$ cat src/rtl/syndcnt_pkg.sv
// Shared types and helpers for the syndcnt_reload down-counter slice.
// The optional reload register is enabled by defining SYNDCNT_RELOAD_EN.
package syndcnt_pkg;

    typedef enum logic [1:0] {
        IDLE = 2'b00,
        RUN  = 2'b01,
        DONE = 2'b10
    } syndcntState_e;

    localparam int MAX_WIDTH = 32;

    // Constant all-ones mask of the requested width, usable in parameter context.
    function automatic logic [MAX_WIDTH-1:0] allOnes(input int width);
        logic [MAX_WIDTH-1:0] ones;
        ones = '0;
        for (int i = 0; i < MAX_WIDTH; i++) begin
            if (i < width) begin
                ones[i] = 1'b1;
            end
        end
        return ones;
    endfunction

endpackage

$ cat src/rtl/syndcnt_ctl.sv
// One-shot arm/expire FSM and sticky underflow flag for syndcnt_reload.
// Produces the counting-allowed, hold-at-zero, underflow and ARMED controls.
module syndcnt_ctl
    import syndcnt_pkg::*;
#(
    parameter int ONESHOT = 0
) (
    input  logic clk_i,
    input  logic resl_i,
    input  logic ldl_i,
    input  logic ci_i,
    input  logic zero_i,
    input  logic ackl_i,
    output logic countEn_o,
    output logic holdZero_o,
    output logic uflow_o,
    output logic armed_o,
    output logic ufl_o
);

    localparam syndcntState_e RESET_STATE = (ONESHOT != 0) ? IDLE : RUN;

    syndcntState_e state_q, state_d;
    logic          ufl_q, ufl_d;

    always_ff @(posedge clk_i or negedge resl_i) begin
        if (!resl_i) begin
            state_q <= RESET_STATE;
            ufl_q   <= 1'b0;
        end else begin
            state_q <= state_d;
            ufl_q   <= ufl_d;
        end
    end

    always_comb begin
        countEn_o  = (state_q == RUN);
        uflow_o    = ci_i & zero_i & countEn_o;
        holdZero_o = uflow_o & (ONESHOT != 0);
        armed_o    = countEn_o;
        ufl_o      = ufl_q;

        // Setting on underflow takes precedence over an acknowledge on the same edge.
        ufl_d = ufl_q;
        if (uflow_o) begin
            ufl_d = 1'b1;
        end else if (!ackl_i) begin
            ufl_d = 1'b0;
        end

        state_d = state_q;
        if (ONESHOT == 0) begin
            state_d = RUN;
        end else begin
            case (state_q)
                IDLE: begin
                    if (!ldl_i) begin
                        state_d = RUN;
                    end
                end
                RUN: begin
                    if (ldl_i && uflow_o) begin
                        state_d = DONE;
                    end
                end
                DONE: begin
                    if (!ldl_i) begin
                        state_d = RUN;
                    end
                end
                default: state_d = IDLE;
            endcase
        end
    end

endmodule

$ cat src/rtl/syndcnt_reload.sv
// Parametrised cascadable down-counter with preset, parallel load, sticky underflow
// and one-shot mode. Define SYNDCNT_RELOAD_EN to add the programmable reload register.
module syndcnt_reload
    import syndcnt_pkg::*;
#(
    parameter int WIDTH   = 8,
    parameter int ONESHOT = 0
) (
    input  logic             clk_i,
    input  logic             resl_i,
    input  logic             prl_i,
    input  logic             ldl_i,
    input  logic [WIDTH-1:0] ldv_i,
    input  logic             ci_i,
    input  logic             ackl_i,
    output logic [WIDTH-1:0] q_o,
    output logic [WIDTH-1:0] qb_o,
    output logic             co_o,
    output logic             ufl_o,
    output logic             armed_o
`ifdef SYNDCNT_RELOAD_EN
    ,
    output logic [WIDTH-1:0] rldq_o
`endif
);

    localparam logic [MAX_WIDTH-1:0] ONES_FULL = allOnes(WIDTH);
    localparam logic [WIDTH-1:0]     ALL_ONES  = ONES_FULL[WIDTH-1:0];

    logic [WIDTH-1:0] count_q, count_d;
    logic [WIDTH-1:0] wrapVal;
    logic             zero;
    logic             countEn;
    logic             holdZero;
    logic             uflow;

    assign zero = (count_q == '0);

    syndcnt_ctl #(
        .ONESHOT(ONESHOT)
    ) u_ctl (
        .clk_i      (clk_i),
        .resl_i     (resl_i),
        .ldl_i      (ldl_i),
        .ci_i       (ci_i),
        .zero_i     (zero),
        .ackl_i     (ackl_i),
        .countEn_o  (countEn),
        .holdZero_o (holdZero),
        .uflow_o    (uflow),
        .armed_o    (armed_o),
        .ufl_o      (ufl_o)
    );

`ifdef SYNDCNT_RELOAD_EN
    logic [WIDTH-1:0] rld_q, rld_d;

    always_ff @(posedge clk_i or negedge resl_i) begin
        if (!resl_i) begin
            rld_q <= ALL_ONES;
        end else begin
            rld_q <= rld_d;
        end
    end

    // Reset value of all ones keeps the wrap identical to the plain counter until a load.
    always_comb begin
        rld_d   = ldl_i ? rld_q : ldv_i;
        wrapVal = (ONESHOT == 0) ? rld_q : ALL_ONES;
    end

    assign rldq_o = rld_q;
`else
    assign wrapVal = ALL_ONES;
`endif

    always_ff @(posedge clk_i or negedge resl_i) begin
        if (!resl_i) begin
            count_q <= '0;
        end else begin
            count_q <= count_d;
        end
    end

    always_comb begin
        count_d = count_q;
        if (!prl_i) begin
            count_d = ALL_ONES;
        end else if (!ldl_i) begin
            count_d = ldv_i;
        end else if (countEn && ci_i) begin
            if (holdZero) begin
                count_d = count_q;
            end else if (zero) begin
                count_d = wrapVal;
            end else begin
                count_d = count_q - WIDTH'(1);
            end
        end
    end

    assign q_o  = count_q;
    assign qb_o = ~count_q;
    assign co_o = uflow;

endmodule
$ cat config.mk
export PLATFORM = ihp-sg13g2
export DESIGN_NAME = syndcnt_reload
export DESIGN_NICKNAME = d
export VERILOG_FILES = /design/src/rtl/syndcnt_pkg.sv /design/src/rtl/syndcnt_ctl.sv /design/src/rtl/syndcnt_reload.sv
export SDC_FILE = /design/constraint.sdc
export NUM_CORES = 1
export LEC_CHECK = 0
export ABC_CLOCK_PERIOD_IN_PS = 1900
export BUFFER_PORTS_ARGS = -buffer_cell sg13g2_buf_2
export CORE_AREA = 18 18 81 84
export DETAILED_ROUTE_END_ITERATION = 16
export DIE_AREA = 0 0 99 102
export PLACE_DENSITY = 0.48
export SETUP_SLACK_MARGIN = 0.3
export SLEW_MARGIN = 0
export SYNTH_ARGS = -nofsm -noshare
export SYNTH_HDL_FRONTEND = slang
export SYNTH_SLANG_ARGS = --single-unit
$ cat constraint.sdc
create_clock -name clk_i -period 1.9 [get_ports clk_i]
set_input_delay 0.19 -clock clk_i [delete_from_list [all_inputs] [get_ports clk_i]]
set_output_delay 0.19 -clock clk_i [all_outputs]
set_load 0.05 [all_outputs]
==> metrics.txt, run 1 <==
# TYPE chip_impl_metric gauge
chip_impl_info{name="timing.hold.worst.start",value="prl_i"} 1
chip_impl_metric{name="postCtsResizedCells",unit=""} 0
chip_impl_metric{name="swShare",unit=""} 0.253
chip_impl_metric{name="grt_start_max_net_pins",unit=""} 8
chip_impl_metric{name="die-area",unit="sq um"} 10100
chip_impl_metric{name="power.sequential.fraction",unit=""} 0.620
chip_impl_metric{name="insertion_delay",unit="ps"} 160
chip_impl_metric{name="die_height",unit="um"} 102
chip_impl_metric{name="setup_viol",unit=""} 0
chip_impl_metric{name="final_net_count",unit=""} 114
chip_impl_info{name="reg2reg_to",value="q_o[7]"} 1
chip_impl_info{name="leading_cell_type_in_the_layout_fill_and_taps_excluded",value="buf_2"} 1
chip_impl_info{name="worstReg2RegStart",value="q_o[6]"} 1
chip_impl_metric{name="cts.hold.buffers_added",unit=""} 0
chip_impl_metric{name="aggregate_negative_setup_slack",unit="ps"} 0
chip_impl_metric{name="dr_total_vias",unit=""} 505
chip_impl_metric{name="groute.layer.metal3.usage",unit=""} 0.0465
chip_impl_metric{name="max-cap-violations",unit=""} 0
chip_impl_metric{name="cts_buffers",unit=""} 3
chip_impl_metric{name="synth_xor_area_frac",unit=""} 0.0317
chip_impl_metric{name="power",unit="W"} 0.000413
chip_impl_info{name="hold_path.class",value="input port to flop"} 1
chip_impl_metric{name="ant_nets",unit=""} 0
chip_impl_metric{name="routed_via_density",unit=""} 5.10
chip_impl_metric{name="n_antenna_cell",unit=""} 0
chip_impl_metric{name="tightest_slew",unit="ps"} 200
chip_impl_metric{name="total_power_density_per_cell_area",unit="nW/um^2"} 337
chip_impl_metric{name="post_dp_cell_area",unit="sq um"} 1200
chip_impl_info{name="synth_comb_area_leader",value="simple AND/OR/NAND/NOR gates"} 1
chip_impl_metric{name="irDropWorstVdd",unit="V"} 0.00174
chip_impl_metric{name="cp_data_arrival_time",unit="ps"} 1000
chip_impl_info{name="critPathLaunchType",value="flop"} 1
chip_impl_metric{name="r2r_cells",unit=""} 4
chip_impl_metric{name="ys_seq_area_frac",unit=""} 0.482
chip_impl_metric{name="grt_pass1_vias",unit=""} 556
chip_impl_metric{name="muxShareOfSynthArea",unit=""} 0
chip_impl_metric{name="ys.warnings.count",unit=""} 1
chip_impl_metric{name="cts_sinks",unit=""} 9
chip_impl_metric{name="timing.final.max_slew_violations",unit=""} 0
chip_impl_metric{name="die_width",unit="um"} 99
chip_impl_metric{name="power.leakage",unit="nW"} 175
chip_impl_metric{name="core_rows",unit=""} 17
chip_impl_metric{name="cts.clk_slew.worst_paths",unit="ps"} 60
chip_impl_metric{name="core_region_area",unit="sq um"} 4010
chip_impl_metric{name="clock_power_share",unit=""} 0.179
chip_impl_metric{name="critical_path_peak_fanout",unit=""} 4
chip_impl_metric{name="antenna_found_initial",unit=""} 0
chip_impl_metric{name="rrSetupSlack",unit="ps"} 980
chip_impl_metric{name="gp_routability_congestion",unit=""} 0.489
chip_impl_info{name="critical_path_class",value="flop to output pin"} 1
chip_impl_metric{name="nWellTaps",unit=""} 0
chip_impl_metric{name="post_synth.cell_area_avg",unit="sq um"} 14.3
chip_impl_metric{name="area.growth.synth_to_final",unit="%"} 34.3
chip_impl_info{name="gr-max-usage-layer",value="Metal2"} 1
chip_impl_metric{name="yosys.cell_types.count",unit=""} 19
chip_impl_metric{name="drt_pass1_iterations",unit=""} 4
chip_impl_metric{name="fin_worst_skew",unit="ps"} 2.51
chip_impl_metric{name="grt_overflow_total",unit=""} 0
chip_impl_metric{name="port_buffers",unit=""} 31
chip_impl_metric{name="io-pin-count",unit=""} 33
chip_impl_info{name="setup_repair_after_global_routing_missed_its_margin",value="false"} 1
chip_impl_metric{name="critPathRequiredTime",unit="ps"} 1710
chip_impl_metric{name="simple_logic_cell_fraction_of_the_synthesized_area",unit=""} 0.246
chip_impl_metric{name="min_path_cells",unit=""} 2
chip_impl_metric{name="synth_compound_gate_area_share",unit=""} 0.135
chip_impl_metric{name="final_worst_path_cycle_share",unit=""} 0.625
chip_impl_metric{name="fillCellCount",unit=""} 292
chip_impl_metric{name="initial_utilization",unit=""} 0.228
chip_impl_metric{name="max_clock_freq",unit="MHz"} 841
chip_impl_metric{name="synth.net_count",unit=""} 78
chip_impl_metric{name="p_switching",unit="W"} 0.000104
chip_impl_metric{name="internal_power",unit="W"} 0.000309
chip_impl_info{name="worstSetupEndpointType",value="output pin"} 1
chip_impl_metric{name="final.min_clock_period",unit="ps"} 1190
chip_impl_info{name="result_of_the_run",value="complete, no violations"} 1
chip_impl_metric{name="dpl.hpwl",unit="um"} 1980
chip_impl_metric{name="ys_seq_elements",unit=""} 9
chip_impl_metric{name="synth_cells",unit=""} 64
chip_impl_metric{name="postRouteWirelength",unit="um"} 2270
chip_impl_metric{name="gr-usage-all-layers",unit=""} 0.0330
chip_impl_metric{name="post_cts.repair.setup_buffers",unit=""} 0
chip_impl_metric{name="max-slew-margin-rel",unit=""} 0.920
chip_impl_metric{name="multiInputGateArea",unit="sq um"} 377
chip_impl_metric{name="final_hold_violations",unit=""} 0
chip_impl_metric{name="drt-initial-drc-count",unit=""} 35
chip_impl_metric{name="clock_tree.htree_level_count",unit=""} 1
chip_impl_metric{name="regArea",unit="sq um"} 441
chip_impl_metric{name="fin_area",unit="sq um"} 1230
chip_impl_info{name="cts_tree",value="done"} 1
chip_impl_metric{name="avgRoutedWirePerCell",unit="um"} 22.9
chip_impl_metric{name="comb_power_share",unit=""} 0.201
chip_impl_metric{name="netlist_area_before_placement",unit="sq um"} 914
chip_impl_metric{name="layout-drive-gt1-share",unit=""} 0.364
chip_impl_metric{name="max_fanout_violation_count",unit=""} 0
chip_impl_metric{name="groute.layer.metal2.usage",unit=""} 0.0898
chip_impl_metric{name="grt_pass1_wl",unit="um"} 3460
chip_impl_info{name="hold-path-endpoint",value="q_o[2]"} 1
chip_impl_info{name="cts_root_buffer",value="buf_2"} 1
chip_impl_info{name="final_cell_mix",value="34 x buf_2, 16 x inv_1, 9 x dfrbpq_1, 8 x nor2_1, 5 x nor3_1"} 1
chip_impl_metric{name="use_metal4",unit=""} 0
chip_impl_metric{name="maximum_clock_insertion_buffer_count",unit=""} 2
chip_impl_metric{name="remaining_drc_errors",unit=""} 0
-- critical path, cell delays in order, from the launching register on --
cell,delay [ps]
dfrbpq_1,200
nor2_1,150
nand3_1,190
nor3_2,120
buf_2,180
-- through the flow --
stage | setup WS [ps] | cells | utilization | hold WS (ps)
floorplan | 734 | 64 | - | 255
global placement | 841 | 95 | 0.298 | 307
detailed placement | 811 | 95 | 0.298 | 311
CTS | 694 | 99 | 0.306 | 178
global route | 568 | 99 | 0.306 | 179
finish | 712 | 99 | 0.306 | 185
-- cell usage after synthesis --
cell type  instances  area share
nor3_2             1       0.018
xnor2_1            2       0.032
nand4_1            1       0.012
o21ai_1            3       0.030
nor4_1             2       0.024
a21o_1             2       0.028
nand3_1            2       0.020
dfrbpq_1           9        0.48
buf_1              1      0.0079
nor2b_2            1       0.014
tiehi              1      0.0079
nand2_1            2       0.016
a21oi_1            1      0.0099
inv_1             15       0.089
nor2_1             8       0.063
a22oi_1            3       0.036
and2_1             3       0.030
nor3_1             5       0.050
a221oi_1           2       0.032
-- flip-flops by register name (all words and copies together), names as in the netlist --
signal,count
u_ctl.ufl_o,1
q_o,8
-- cell families (layout without fill, tap and decap cells) --
group / count (synthesis) / count (layout)
buf+inv: 16 / 51
compound gates: 11 / 11
other cells: 1 / 1
simple gates: 25 / 25
flops: 9 / 9
xor+xnor: 2 / 2
-- metal layers --
metal / vias to the layer above / wire length [um]
Metal5: - / 0
Metal4: 0 / 29
Metal3: 5 / 939
Metal2: 213 / 1300
Metal1: 287 / -
-- worst max path at each step --
stage | from | to
final | q_o[2] | co_o
after floorplan | q_o[2] | u_ctl.ufl_o
after global placement | ci_i | co_o
after detailed placement | ci_i | co_o
after CTS | q_o[2] | co_o
after global routing | q_o[2] | co_o
-- final cells by class --
cell class                      instances  share of cell area
Sequential cell                         9               0.359
Tie cell                                1             0.00591
Timing Repair Buffer                   32               0.235
Inverter                               15              0.0665
Multi-Input combinational cell         38               0.307
Clock buffer                            3              0.0222
Clock inverter                          1             0.00443
-- power by group through the flow --
stage | registers [W] | clock network [W] | logic (W)
floorplan | 0.000275 | 0 | 0.0000361
global placement | 0.000260 | 0 | 0.0000840
detailed placement | 0.000260 | 0 | 0.0000840
CTS | 0.000256 | 0.0000782 | 0.0000842
global route | 0.000257 | 0.0000885 | 0.0000890
finish | 0.000256 | 0.0000738 | 0.0000831
Power figures use the tool's default switching activity.
==> run 2, diff against run 1 <==
ABC_CLOCK_PERIOD_IN_PS = 1050   (was 1900)
PLACE_DENSITY = 0.5   (was 0.48)
clock period = 1.05 ns   (was 1.9 ns; I/O delays follow)
==> run 2 against run 1 <==
Net effect: global-route usage rose by 0.43 points; clock power grew 84%; design area increased by 27%; first-iteration DRC count down 17%; wire length grew 21%; largest cell class is now non-clock buffers.
==> metrics.txt, run 2 (synthesis gave the netlist of run 1 again) <==
# TYPE chip_impl_metric gauge
chip_impl_metric{name="critPathRequiredTime",unit="ps"} 1080
chip_impl_metric{name="timing.final.max_slew_violations",unit=""} 0
chip_impl_metric{name="placedCellCount",unit=""} 96
chip_impl_info{name="setup_repair_after_global_routing_missed_its_margin",value="true"} 1
chip_impl_metric{name="finalWorstSetupSlack",unit="ps"} 95.0
chip_impl_metric{name="die_height",unit="um"} 102
chip_impl_metric{name="total_power_density_per_cell_area",unit="nW/um^2"} 518
chip_impl_metric{name="grt_start_max_net_pins",unit=""} 8
chip_impl_info{name="cts_tree",value="done"} 1
chip_impl_metric{name="antenna_found_initial",unit=""} 0
chip_impl_info{name="timing.hold.worst.start",value="ldv_i[5]"} 1
chip_impl_metric{name="dpl.hpwl",unit="um"} 2010
chip_impl_info{name="worstSetupEndpointType",value="flop"} 1
chip_impl_info{name="worstReg2RegStart",value="q_o[4]"} 1
chip_impl_info{name="result_of_the_run",value="complete, no violations"} 1
chip_impl_metric{name="dr_total_vias",unit=""} 600
chip_impl_info{name="hold_path.class",value="input port to flop"} 1
chip_impl_metric{name="avgRoutedWirePerCell",unit="um"} 23.9
chip_impl_info{name="reg2reg_to",value="q_o[7]"} 1
chip_impl_metric{name="layout-drive-gt1-share",unit=""} 0.530
chip_impl_metric{name="final_hold_violations",unit=""} 0
chip_impl_metric{name="die-area",unit="sq um"} 10100
chip_impl_info{name="critPathLaunchType",value="flop"} 1
chip_impl_metric{name="cts_sinks",unit=""} 9
chip_impl_metric{name="n_antenna_cell",unit=""} 0
chip_impl_info{name="critical_path_class",value="flop to flop"} 1
chip_impl_metric{name="grt_pass1_wl",unit="um"} 4020
chip_impl_metric{name="final_net_count",unit=""} 130
chip_impl_metric{name="power.leakage",unit="nW"} 161
chip_impl_metric{name="grt_pass1_vias",unit=""} 609
chip_impl_metric{name="die_width",unit="um"} 99
chip_impl_metric{name="postRouteWirelength",unit="um"} 2750
chip_impl_metric{name="grt_overflow_total",unit=""} 0
chip_impl_metric{name="max-slew-margin-rel",unit=""} 0.924
chip_impl_metric{name="core_region_area",unit="sq um"} 4010
chip_impl_metric{name="max_fanout_violation_count",unit=""} 0
chip_impl_metric{name="gp_routability_congestion",unit=""} 0.508
chip_impl_metric{name="io-pin-count",unit=""} 33
chip_impl_metric{name="nWellTaps",unit=""} 0
chip_impl_metric{name="min_path_cells",unit=""} 3
chip_impl_metric{name="cts_buffers",unit=""} 3
chip_impl_metric{name="gr-usage-all-layers",unit=""} 0.0372
chip_impl_metric{name="core_rows",unit=""} 17
chip_impl_metric{name="postLayoutCoreUtil",unit=""} 0.389
chip_impl_info{name="hold-path-endpoint",value="q_o[5]"} 1
chip_impl_metric{name="drt_pass1_iterations",unit=""} 4
chip_impl_metric{name="routed_via_density",unit=""} 5.22
chip_impl_info{name="cts_root_buffer",value="buf_2"} 1
chip_impl_metric{name="critical_path_peak_fanout",unit=""} 3
chip_impl_metric{name="fin_worst_hold_slack",unit="ps"} 111
chip_impl_metric{name="port_buffers",unit=""} 31
chip_impl_metric{name="remaining_drc_errors",unit=""} 0
chip_impl_info{name="leading_cell_type_in_the_layout_fill_and_taps_excluded",value="buf_2"} 1
chip_impl_metric{name="setup_viol",unit=""} 0
chip_impl_metric{name="drt-initial-drc-count",unit=""} 29
chip_impl_metric{name="ant_nets",unit=""} 0
chip_impl_metric{name="initial_utilization",unit=""} 0.228
chip_impl_metric{name="power",unit="W"} 0.000808
chip_impl_metric{name="final.min_clock_period",unit="ps"} 955
chip_impl_metric{name="stdcell_count",unit=""} 115
chip_impl_metric{name="insertion_delay",unit="ps"} 160
chip_impl_metric{name="tightest_slew",unit="ps"} 192
chip_impl_metric{name="cp_data_arrival_time",unit="ps"} 990
chip_impl_metric{name="dp_slack",unit="ps"} 158
chip_impl_metric{name="clock_tree.htree_level_count",unit=""} 1
chip_impl_metric{name="largest_register_ffs",unit=""} 8
chip_impl_metric{name="rrSetupSlack",unit="ps"} 100
chip_impl_metric{name="r2r_cells",unit=""} 6
chip_impl_metric{name="final_worst_path_cycle_share",unit=""} 0.910
chip_impl_metric{name="area.growth.synth_to_final",unit="%"} 70.6
chip_impl_metric{name="cts.clk_slew.worst_paths",unit="ps"} 60
chip_impl_metric{name="max_clock_freq",unit="MHz"} 1050
chip_impl_metric{name="maximum_clock_insertion_buffer_count",unit=""} 2
chip_impl_metric{name="irDropWorstVdd",unit="V"} 0.00172
chip_impl_metric{name="max-cap-violations",unit=""} 0
chip_impl_info{name="final_cell_mix",value="28 x buf_2, 11 x buf_1, 10 x inv_1, 8 x buf_8, 8 x dfrbpq_2"} 1
chip_impl_metric{name="fin_worst_skew",unit="ps"} 8.82
==> run 2: cell types whose count changed in the layout (fill, tap and decap cells not counted), sizes merged <==
cell / before / now
buf: 35 / 51
==> run 2: report_power, final <==
part | internal (W) | switching, W | total [W]
registers | 0.000459 | 0.0000104 | 0.000470
clock network | 0.0000597 | 0.0000763 | 0.000136
logic | 0.0000815 | 0.000121 | 0.000202
==> run 2: routing by layer <==
metal | GRT usage | wire length [um]
Metal5 | 0 | 0
Metal3 | 0.0572 | 1170
Metal2 | 0.0954 | 1540
Metal4 | 0 | 45
==> run 2: what timing repair did <==
item                                   CTS  global route
setup buffers                           12             3
endpoints found under the hold margin    0             0
hold buffers                             0             0
gates resized for setup                  7            19
pin swaps                                7             4
setup endpoints to repair                7            19
==> run 2: worst max-delay path by stage <==
stage | slack, ps | from | to
after floorplan | -60 | q_o[0] | u_ctl.ufl_o
after global placement | 160 | q_o[4] | co_o
after detailed placement | 160 | ci_i | co_o
after CTS | 120 | q_o[4] | co_o
after global routing | 20 | q_o[4] | q_o[7]
final | 100 | q_o[4] | q_o[7]
==> run 2: final cells by class <==
cell class              count  area [sq um]
fillers                   278          2450
repair buffers             48           553
flip-flops and latches      9           455
multi-input cells          38           412
inverters                  15          99.8
clock buffers               3          27.2
tie cells                   1          7.26
clock inverters             1          5.44
==> run 2: worst max-delay path, stage by stage, from the launching register on <==
cell	delay, ps
dfrbpq_2	200
buf_1	80
buf_8	80
nor4_2	120
nand3_1	170
nor4_2	120
a221oi_1	60
==> run 2: stage by stage <==
step / cell area, sq um / TNS, ps
finish: 1560 / 0
global route: 1560 / 0
CTS: 1410 / 0
detailed placement: 1250 / 0
global placement: 1250 / 0
floorplan: 962 / -56.8
